[src/rtl/uart_wb_arbiter.sv]
// Two-master Wishbone classic arbiter in front of the UART slave.
// Master 0 is the xmodem receiver, master 1 the core-side console master.
// The slave is granted per bus cycle: the owner keeps it while its cyc is high.
// A stuck-slave timer ends a strobe that waits too long with a one-cycle err.
//
// Handshake: a transfer is offered while s_stb_o=1 and completes on the cycle
// s_ack_i=1 (classic Wishbone, no pipelining); err replaces ack on timeout.
module uart_wb_arbiter #(
    parameter int ADDR_W      = 8,
    parameter int DATA_W      = 32,
    parameter int TIMEOUT_CYC = 255
) (
    input  logic                clk,
    input  logic                rstn,
    input  logic                m0_cyc_i,
    input  logic                m0_stb_i,
    input  logic                m0_we_i,
    input  logic [ADDR_W-1:0]   m0_adr_i,
    input  logic [DATA_W-1:0]   m0_dat_i,
    input  logic [DATA_W/8-1:0] m0_sel_i,
    output logic [DATA_W-1:0]   m0_dat_o,
    output logic                m0_ack_o,
    output logic                m0_err_o,
    input  logic                m1_cyc_i,
    input  logic                m1_stb_i,
    input  logic                m1_we_i,
    input  logic [ADDR_W-1:0]   m1_adr_i,
    input  logic [DATA_W-1:0]   m1_dat_i,
    input  logic [DATA_W/8-1:0] m1_sel_i,
    output logic [DATA_W-1:0]   m1_dat_o,
    output logic                m1_ack_o,
    output logic                m1_err_o,
    output logic                s_cyc_o,
    output logic                s_stb_o,
    output logic                s_we_o,
    output logic [ADDR_W-1:0]   s_adr_o,
    output logic [DATA_W-1:0]   s_dat_o,
    output logic [DATA_W/8-1:0] s_sel_o,
    input  logic [DATA_W-1:0]   s_dat_i,
    input  logic                s_ack_i
);

    localparam int TMR_W = $clog2(TIMEOUT_CYC + 1);

    typedef enum logic [1:0] {
        S_IDLE = 2'd0,
        S_OWN0 = 2'd1,
        S_OWN1 = 2'd2
    } state_t;

    state_t             state_q, state_d;
    logic               last_grant_q, last_grant_d;
    logic [TMR_W-1:0]   timer_q, timer_d;
    logic               err_q, err_d;

    logic               own0, own1;
    logic               waiting;

    // Output mux: slave follows the owner; everything is 0 while idle.
    always_comb begin
        own0     = (state_q == S_OWN0);
        own1     = (state_q == S_OWN1);
        s_cyc_o  = 1'b0;
        s_stb_o  = 1'b0;
        s_we_o   = 1'b0;
        s_adr_o  = '0;
        s_dat_o  = '0;
        s_sel_o  = '0;
        if (own0) begin
            s_cyc_o = m0_cyc_i;
            s_stb_o = m0_stb_i & ~err_q;
            s_we_o  = m0_we_i;
            s_adr_o = m0_adr_i;
            s_dat_o = m0_dat_i;
            s_sel_o = m0_sel_i;
        end else if (own1) begin
            s_cyc_o = m1_cyc_i;
            s_stb_o = m1_stb_i & ~err_q;
            s_we_o  = m1_we_i;
            s_adr_o = m1_adr_i;
            s_dat_o = m1_dat_i;
            s_sel_o = m1_sel_i;
        end
        // Strobe is on the bus but the slave has not answered yet.
        waiting  = s_stb_o & ~s_ack_i;
        m0_ack_o = own0 & s_ack_i;
        m1_ack_o = own1 & s_ack_i;
        m0_err_o = own0 & err_q;
        m1_err_o = own1 & err_q;
        m0_dat_o = own0 ? s_dat_i : '0;
        m1_dat_o = own1 ? s_dat_i : '0;
    end

    // Next state: round-robin grant from idle, cyc lock while owned, stuck-slave timer.
    always_comb begin
        state_d      = state_q;
        last_grant_d = last_grant_q;
        timer_d      = '0;
        err_d        = 1'b0;
        case (state_q)
            S_IDLE: begin
                if (m0_cyc_i && m1_cyc_i) begin
                    state_d = last_grant_q ? S_OWN0 : S_OWN1;
                end else if (m0_cyc_i) begin
                    state_d = S_OWN0;
                end else if (m1_cyc_i) begin
                    state_d = S_OWN1;
                end
            end
            S_OWN0: begin
                if (!m0_cyc_i) begin
                    state_d      = S_IDLE;
                    last_grant_d = 1'b0;
                end
            end
            S_OWN1: begin
                if (!m1_cyc_i) begin
                    state_d      = S_IDLE;
                    last_grant_d = 1'b1;
                end
            end
            default: state_d = S_IDLE;
        endcase
        // waiting is only ever true in an owned state; ack or stb low clears the timer.
        if (waiting) begin
            if (timer_q == TMR_W'(TIMEOUT_CYC - 1)) begin
                err_d = 1'b1;
            end else begin
                timer_d = timer_q + TMR_W'(1);
            end
        end
    end

    // State register with asynchronous active-low reset.
    always_ff @(posedge clk or negedge rstn) begin
        if (!rstn) begin
            state_q      <= S_IDLE;
            last_grant_q <= 1'b1;
            timer_q      <= '0;
            err_q        <= 1'b0;
        end else begin
            state_q      <= state_d;
            last_grant_q <= last_grant_d;
            timer_q      <= timer_d;
            err_q        <= err_d;
        end
    end

endmodule

[config.mk]
export PLATFORM = ihp-sg13g2
export DESIGN_NAME = uart_wb_arbiter
export DESIGN_NICKNAME = d
export VERILOG_FILES = /design/src/rtl/uart_wb_arbiter.sv
export SDC_FILE = /design/constraint.sdc
export NUM_CORES = 1
export LEC_CHECK = 0
export BUFFER_PORTS_ARGS = -buffer_cell sg13g2_buf_4
export CORE_UTILIZATION = 30
export DETAILED_ROUTE_END_ITERATION = 12
export PLACE_DENSITY = 0.76
export SLEW_MARGIN = 5
export SYNTH_ARGS = -nofsm -noshare
export SYNTH_HDL_FRONTEND = slang
export SYNTH_SLANG_ARGS = --single-unit
[constraint.sdc]
create_clock -name clk -period 1.4 [get_ports clk]
set_input_delay 0.35 -clock clk [delete_from_list [all_inputs] [get_ports clk]]
set_output_delay 0.35 -clock clk [all_outputs]
set_load 0.005 [all_outputs]
==> results of run 1 <==
==> per-layer routing <==
layer	GRT usage [%]	vias to the layer above	routed length (um)
Metal3	17.8	58	6580
Metal4	0	0	434
Metal5	0	-	0
Metal2	31.1	1190	8100
Metal1	-	1347	-
==> worst max-delay path: stages (launching register included) <==
cell      delay (ps)
dfrbpq_2         210
nor2b_2          130
buf_2            130
buf_1            120
a22oi_1           90
inv_1             50
buf_4             90
==> power by group <==
| group | internal (mW) | switching (mW) |
|---|---|---|
| Sequential | 0.486 | 0.0148 |
| Combinational | 0.647 | 0.394 |
| Clock | 0.0787 | 0.0680 |
==> logic make-up after synthesis <==
family / count (synthesis)
AND/OR/NAND/NOR: 101
buffers and inverters: 71
AO/OA/AOI/OAI: 64
flip-flops: 12
multiplexers: 1
==> cells in the final DEF, fill, tap and decap left out, drive strengths merged <==
cell / instances
inv: 51
and2: 68
nand2: 2
a22oi: 47
a21oi: 8
nand3b: 1
nand4: 3
nand3: 5
or3: 1
nor2: 7
o21ai: 8
a21o: 1
nor4: 2
dfrbpq: 12
nor3: 4
nor2b: 7
buf: 279
nand2b: 1
mux2: 1
==> area by class of cell <==
type | count | area (um2) | area share [%]
Timing Repair Buffer | 276 | 3840 | 60.3
Multi-Input combinational cell | 166 | 1620 | 25.4
Sequential cell | 12 | 591 | 9.27
Inverter | 51 | 278 | 4.35
Clock buffer | 3 | 43.5 | 0.683
==> per-stage QoR <==
step,util [%],hold WS (ps)
global placement,73.9,291
CTS,74.9,314
floorplan,-,276
finish,75.5,316
global route,75.5,342
detailed placement,73.9,303
==> flip-flops by register name (all words and copies together), names as in the netlist <==
register	flops
err_q	1
timer_q	8
last_grant_q	1
state_q	2
==> what timing repair did <==
action,CTS,global route
pin swaps,0,0
hold buffers,0,0
setup endpoints to repair,84,108
setup buffers,1,0
resized for setup,18,13
==> final timing paths <==
kind	startpoint	endpoint	slack [ps]
worst max register to register	state_q[1]	timer_q[6]	250
min in group asynchronous	rstn	timer_q[3]	370
max in group asynchronous	rstn	err_q	750
worst min-delay path	last_grant_q	state_q[0]	320
worst max-delay path	state_q[0]	s_adr_o[1]	60
worst min register to register	last_grant_q	state_q[0]	320
==> metrics.yaml, run 1 <==
yosys:
  synth_top_area_share_pct: 23.4
  syn-mean-instance-area_um2: 10.6
  synthTopCellsByArea: "and2_1 (23%), dfrbpq_1 (22%), a22oi_1 (19%)"
  synth.most_common_cell: "and2_1"
  yosys.area_share.xor_xnor_pct: 0
  seq_area_frac_synth_pct: 22.3
  synth_simple_gate_area_share_pct: 35.1
  synth_comb_area_leader: "simple AND/OR/NAND/NOR gates"
  yosysTopAreaCell: "and2_1"
  synth-compound-area-share_pct: 25.3
  ys_types: 22
  synth_nets: 378
  yosysWarningCount: 1
  synth_cells: 249
  synth_common_cells: "and2_1 (68), inv_1 (51), a22oi_1 (47)"
  synth_area_um2: 2640
  yosys-mux-area-fraction_pct: 0.688
  synthFlopType: "dfrbpq_1"
  synth-seq-cells: 12
layout:
  area_growth_pct: 142
  final_nets: 639
  fin_area_um2: 6380
  n_antenna_cell: 0
  fillers: 416
  layout-drive-gt1-share_pct: 54.1
  stdcell_count: 508
routing:
  drt-vias-per-instance: 5.11
  via_count: 2595
  finalWirelength_mm: 15.1
  drt_iter0_markers: 130
  drt-wirelength-per-cell_um: 29.8
  ant_nets: 0
  drc: 0
  dr.pass1.iters: 4
place:
  post-place-ws_ps: 118
  place_area_um2: 6250
  dp.final_hpwl_mm: 14.1
  place_congestion: 0.523
  io_buffer_count: 243
  place_inst: 504
setup_path:
  r2r_cells: 6
  start_kind: "flip-flop"
  worstPathRequired_ps: 1050
  critPathKind: "reg -> out"
  crit_fanout: 7
  cp.arrival_ps: 990
  cp-end-kind: "output port"
die:
  pin_count: 244
  core_area_um2: 8450
  die_y_um: 129
  rows: 24
  tap-cell-count: 0
  start_util_pct: 31.3
  fp.dieW_um: 129
  dieArea_um2: 16600
timing:
  setup_tns_ps: 0
  hold_violations: 0
  fmax_mhz: 748
  slew_viol_final: 0
  drv_fanout: 0
  slew_headroom_pct: 89.1
  rsz0062_at_grt: "yes"
  worst_pin_slew_ps: 274
  min_period_ps: 1340
  finalWorstSetupSlack_ps: 62.6
  finClkSkew_ps: 2.11
  finalSetupViolations: 0
  final.period_utilization_pct: 95.5
global_route:
  grt_antenna_before_repair: 0
  grt_pass1_vias: 2488
  grt_pass1_wl_mm: 20.6
  track_usage_pct: 11.8
  grt_overflow_total: 0
  grt_max_degree: 9
clock_network:
  htreeDepth: 1
  cts_tree: "built"
  cts_buffers: 3
  insertion_delay_ps: 170
  clock_path_buffers: 2
  cts-root-buf: "buf_4"
  cts_num_sinks: 12
  clkTransAtPathRegs_ps: 40
power:
  peakVddDrop_v: 0.00495
  power_mw: 1.69
  leakagePower_nw: 201
  powerDensity_nw_per_um2: 265
worst_hold_path:
  hold_path.class: "reg -> reg"
  whs_path_depth: 1
job:
  maxCapViolations: 0
status:
  outcome: "completed"
Note: power is estimated with default switching activity, not from simulation.
==> run 2: changes to the inputs <==
--- a/config.mk
+++ b/config.mk
@@ -8,7 +8,8 @@
 export BUFFER_PORTS_ARGS = -buffer_cell sg13g2_buf_4
 export CORE_UTILIZATION = 30
 export DETAILED_ROUTE_END_ITERATION = 12
-export PLACE_DENSITY = 0.76
+export PLACE_DENSITY = 0.85
+export SETUP_SLACK_MARGIN = 0.5
 export SLEW_MARGIN = 5
 export SYNTH_ARGS = -nofsm -noshare
 export SYNTH_HDL_FRONTEND = slang
==> run 2 against run 1 <==
The flow now finishes with violations (negative setup slack). Combinational power grew 53%. Routed wire length rose by 29%. First-iteration DRC count grew to 2.7 times the previous value. Critical path type unchanged. Largest cell class unchanged. Highest routed layer is now Metal5. Die area is the same.
==> metrics.yaml, run 2 (synthesis gave the netlist of run 1 again) <==
routing:
  finalWirelength_mm: 19.5
  drt-vias-per-instance: 5.83
  via_count: 3065
  drt_iter0_markers: 346
  ant_nets: 0
  drt-wirelength-per-cell_um: 37.2
  dr.pass1.iters: 4
  drc: 0
timing:
  slew_headroom_pct: 89.2
  finalWorstSetupSlack_ps: -18.2
  fmax_mhz: 705
  finClkSkew_ps: 3.58
  finalSetupViolations: 4
  final.period_utilization_pct: 101
  setup_tns_ps: -63.1
  drv_fanout: 0
  min_period_ps: 1420
  worst_pin_slew_ps: 270
  hold_violations: 0
  slew_viol_final: 0
  rsz0062_at_grt: "yes"
place:
  place_inst: 504
  place_congestion: 0.623
  dp.final_hpwl_mm: 14.2
  place_area_um2: 6270
  io_buffer_count: 243
global_route:
  grt_pass1_vias: 2778
  grt_antenna_before_repair: 0
  grt_max_degree: 9
  grt_overflow_total: 0
  track_usage_pct: 12.9
  grt_pass1_wl_mm: 23.1
power:
  leakagePower_nw: 185
  peakVddDrop_v: 0.00623
  powerDensity_nw_per_um2: 292
  power_mw: 2.25
clock_network:
  cts-root-buf: "buf_4"
  insertion_delay_ps: 170
  cts_buffers: 3
  cts.hold.buffers_added: 0
  clock_path_buffers: 2
  cts_tree: "built"
  clkTransAtPathRegs_ps: 40
  htreeDepth: 1
  cts_num_sinks: 12
setup_path:
  critPathKind: "reg -> out"
  worstReg2RegEnd: "err_q"
  crit_fanout: 8
  cp.arrival_ps: 1070
  cp-end-kind: "output port"
  worstPathRequired_ps: 1050
  reg2reg_from: "state_q[0]"
  start_kind: "flip-flop"
  rrSetupSlack_ps: 100
  r2r_cells: 9
worst_hold_path:
  hold_end: "state_q[0]"
  hp-start: "last_grant_q"
  whs_path_depth: 1
  hold_path.class: "reg -> reg"
die:
  start_util_pct: 31.3
  rows: 24
  tap-cell-count: 0
  fp.dieW_um: 129
  die_y_um: 129
  core_area_um2: 8450
  pin_count: 244
  dieArea_um2: 16600
layout:
  fin_area_um2: 7710
  mostFrequentLayoutCell: "buf_4"
  largest_registers: "timer_q: 8 flops, state_q: 2 flops"
  final_nets: 656
  area_growth_pct: 192
  final_cell_mix: "buf_4 (208), and2_1 (64), buf_8 (61)"
  regMostFlops: "timer_q"
  stdcell_count: 526
  layout-drive-gt1-share_pct: 58.4
  n_antenna_cell: 0
  largest_reg_flops: 8
status:
  violations: "negative setup slack"
  outcome: "finished with violations"
job:
  maxCapViolations: 0
==> run 2: cell count changes in the layout (fill, tap and decap cells not counted), moves of 13 or more <==
cell,previous run,this run
buf_2,18,2
buf_8,0,61
buf_4,252,208
buf_16,0,13
==> run 2: final cells by class <==
type	count	area (um2)
multi-input cells	166	1670
inverters	51	285
flip-flops and latches	12	591
fillers	218	737
repair buffers	293	5110
clock buffers	4	50.8
==> run 2: power by group <==
group          total (mW)  internal, mW  switching, mW
clock               0.162        0.0869         0.0752
sequential          0.500         0.486         0.0140
combinational        1.59          1.04          0.552
==> run 2: layer usage <==
metal | vias to the layer above | track usage [%] | wire (um)
Metal5 | - | 0 | 7
Metal4 | 4 | 0.402 | 1400
Metal3 | 189 | 20.0 | 8280
Metal2 | 1481 | 32.7 | 9860
Metal1 | 1391 | - | -
==> run 2: repair_timing <==
item,CTS,global route
endpoints found under the setup margin,124,124
setup buffers,12,6
gates resized for setup,93,57
pin swaps,29,41
==> run 2: worst max path at each step <==
stage                     startpoint      endpoint  slack, ps  depth (start not counted)
final                     state_q[1]   s_dat_o[31]        -20                          6
after global routing      state_q[0]    s_adr_o[4]       -110                          7
after CTS                 state_q[1]  m1_dat_o[21]         80                          5
after detailed placement  state_q[1]   s_dat_o[29]        110                          6
after global placement    state_q[0]    timer_q[6]        150                          6
after floorplan           state_q[1]  m1_dat_o[21]        420                          5
==> run 2: worst max-delay path, cell delays in order (launching register included) <==
cell and delay, ps:
dfrbpq_2 190, nor2b_2 200, buf_8 160, buf_8 80
a22oi_1 70, inv_1 80, buf_4 120
==> run 2: metrics by stage <==
step	setup slack (ps)	hold slack (ps)	util, %
after floorplan	415	276	-
after global placement	149	295	74.2
after detailed placement	106	310	74.2
after CTS	75.9	321	84.5
after global routing	-108	349	91.3
final	-18.2	342	91.3
==> run 3: changes to the inputs <==
--- a/config.mk
+++ b/config.mk
@@ -6,11 +6,12 @@
 export NUM_CORES = 1
 export LEC_CHECK = 0
 export BUFFER_PORTS_ARGS = -buffer_cell sg13g2_buf_4
+export CORE_MARGIN = 22
 export CORE_UTILIZATION = 30
 export DETAILED_ROUTE_END_ITERATION = 12
 export PLACE_DENSITY = 0.85
 export SETUP_SLACK_MARGIN = 0.5
-export SLEW_MARGIN = 5
 export SYNTH_ARGS = -nofsm -noshare
 export SYNTH_HDL_FRONTEND = slang
 export SYNTH_SLANG_ARGS = --single-unit
+export TNS_END_PERCENT = 5
==> run 3 against run 2 <==
The run now ends clean. Clock power fell by 4%. Worst hold slack got worse by 12 ps. Utilization fell by 3.6 points. Global-route usage fell by 0.98 points. Critical endpoint is now m0_dat_o[8]. Non-clock buffer count fell by 9. Fmax rose by 3.5%. Design area fell by 3.5%. Sequential power barely moved.
==> metrics.yaml, run 3 (synthesis gave the netlist of run 1 again) <==
routing:
  drt_iter0_markers: 352
  drt-wirelength-per-cell_um: 37.8
  dr.pass1.iters: 5
  ant_nets: 0
  finalWirelength_mm: 19.5
  drc: 0
  via_count: 2927
  drt-vias-per-instance: 5.66
global_route:
  grt_pass1_vias: 2611
  grt_max_degree: 9
  grt_antenna_before_repair: 0
  grt_overflow_total: 0
  grt_pass1_wl_mm: 23.8
  track_usage_pct: 11.9
timing:
  min_period_ps: 1370
  slew_headroom_pct: 88.9
  final.period_utilization_pct: 97.9
  setup_tns_ps: 0
  finalSetupViolations: 0
  drv_fanout: 0
  hold_violations: 0
  rsz0062_at_grt: "yes"
  slew_viol_final: 0
  worst_pin_slew_ps: 278
  fmax_mhz: 730
  finClkSkew_ps: 1.43
place:
  place_congestion: 0.693
  dp.final_hpwl_mm: 15.1
  place_inst: 504
  io_buffer_count: 243
power:
  peakVddDrop_v: 0.00504
  leakagePower_nw: 196
  powerDensity_nw_per_um2: 288
setup_path:
  rrSetupSlack_ps: 150
  crit_fanout: 8
  cp-end-kind: "output port"
  worstPathRequired_ps: 1050
  start_kind: "flip-flop"
  slowest_delay_ps: 200
  cp.arrival_ps: 1020
  critPathKind: "reg -> out"
  critPathSlowestCell: "dfrbpq_2"
  path_cells: "nor2b_2, buf_8, buf_1, and2_1, buf_4"
status:
  outcome: "completed"
die:
  start_util_pct: 31.1
  pin_count: 244
  tap-cell-count: 0
  dieArea_um2: 19000
  fp.dieW_um: 138
  core_area_um2: 8490
  die_y_um: 138
  rows: 24
layout:
  fin_util_pct: 87.7
  mostFrequentLayoutCell: "buf_4"
  largest_reg_flops: 8
  regMostFlops: "timer_q"
  final_nets: 647
  largest_registers: "timer_q: 8 flops, state_q: 2 flops"
  stdcell_count: 517
  area_growth_pct: 182
  n_antenna_cell: 0
  layout-drive-gt1-share_pct: 55.5
  final_cell_mix: "buf_4 (188), buf_8 (74), and2_1 (64)"
clock_network:
  insertion_delay_ps: 170
  clock_path_buffers: 2
  cts.hold.buffers_added: 0
  cts_num_sinks: 12
  cts_tree: "built"
  htreeDepth: 1
  clkTransAtPathRegs_ps: 40
  cts-root-buf: "buf_4"
  cts_buffers: 3
worst_hold_path:
  hold_path.class: "reg -> reg"
job:
  maxCapViolations: 0
-- run 3: layout make-up --
| type | instances | area (um2) |
|---|---|---|
| Timing Repair Buffer | 284 | 4890 |
| Multi-Input combinational cell | 166 | 1630 |
| Fill cell | 243 | 1050 |
| Sequential cell | 12 | 591 |
| Inverter | 51 | 278 |
| Clock buffer | 4 | 50.8 |
-- run 3: final timing paths --
kind | cells past startpoint | endpoint | startpoint
setup / recovery | 5 | m0_dat_o[8] | state_q[0]
hold / removal | 1 | state_q[0] | last_grant_q
setup reg to reg | 6 | timer_q[4] | state_q[1]
hold reg to reg | 1 | state_q[0] | last_grant_q
max in group asynchronous | 2 | last_grant_q | rstn
min in group asynchronous | 1 | timer_q[7] | rstn
-- run 3: timing repair --
action                                  CTS  global route
resized for setup                        44            88
pin swaps                                 2            51
setup buffers                             9             0
endpoints found under the setup margin  124           124
-- run 3: critical path, delay by kind of cell (launching register included) --
kind,cells,cell delay [ps]
and+or+nand+nor,2,290
buffers and inverters,3,350
DFF,1,200
-- run 3: metal layers --
| layer | wire, um | track usage [%] | vias up |
|---|---|---|---|
| Metal1 | - | - | 1372 |
| Metal5 | 19 | 0 | - |
| Metal4 | 1300 | 0.709 | 4 |
| Metal3 | 7730 | 17.4 | 176 |
| Metal2 | 10500 | 31.5 | 1375 |
-- run 3: report_power, final --
group | switching, mW | total, mW | internal [mW]
combinational | 0.518 | 1.49 | 0.970
clock | 0.0694 | 0.156 | 0.0867
sequential | 0.0141 | 0.501 | 0.486
total | 0.601 | 2.14 | 1.54
-- run 3: per-stage QoR --
stage	total power, mW	area (um2)	setup slack [ps]	hold slack [ps]
6_report	2.14	7440	29.6	330
5_1_grt	2.22	7440	-52.6	337
4_1_cts	1.80	6620	81.1	332
3_5_place_dp	1.54	6290	82.3	316
3_3_place_gp	1.51	6290	111	287
2_1_floorplan	0.875	2830	413	276
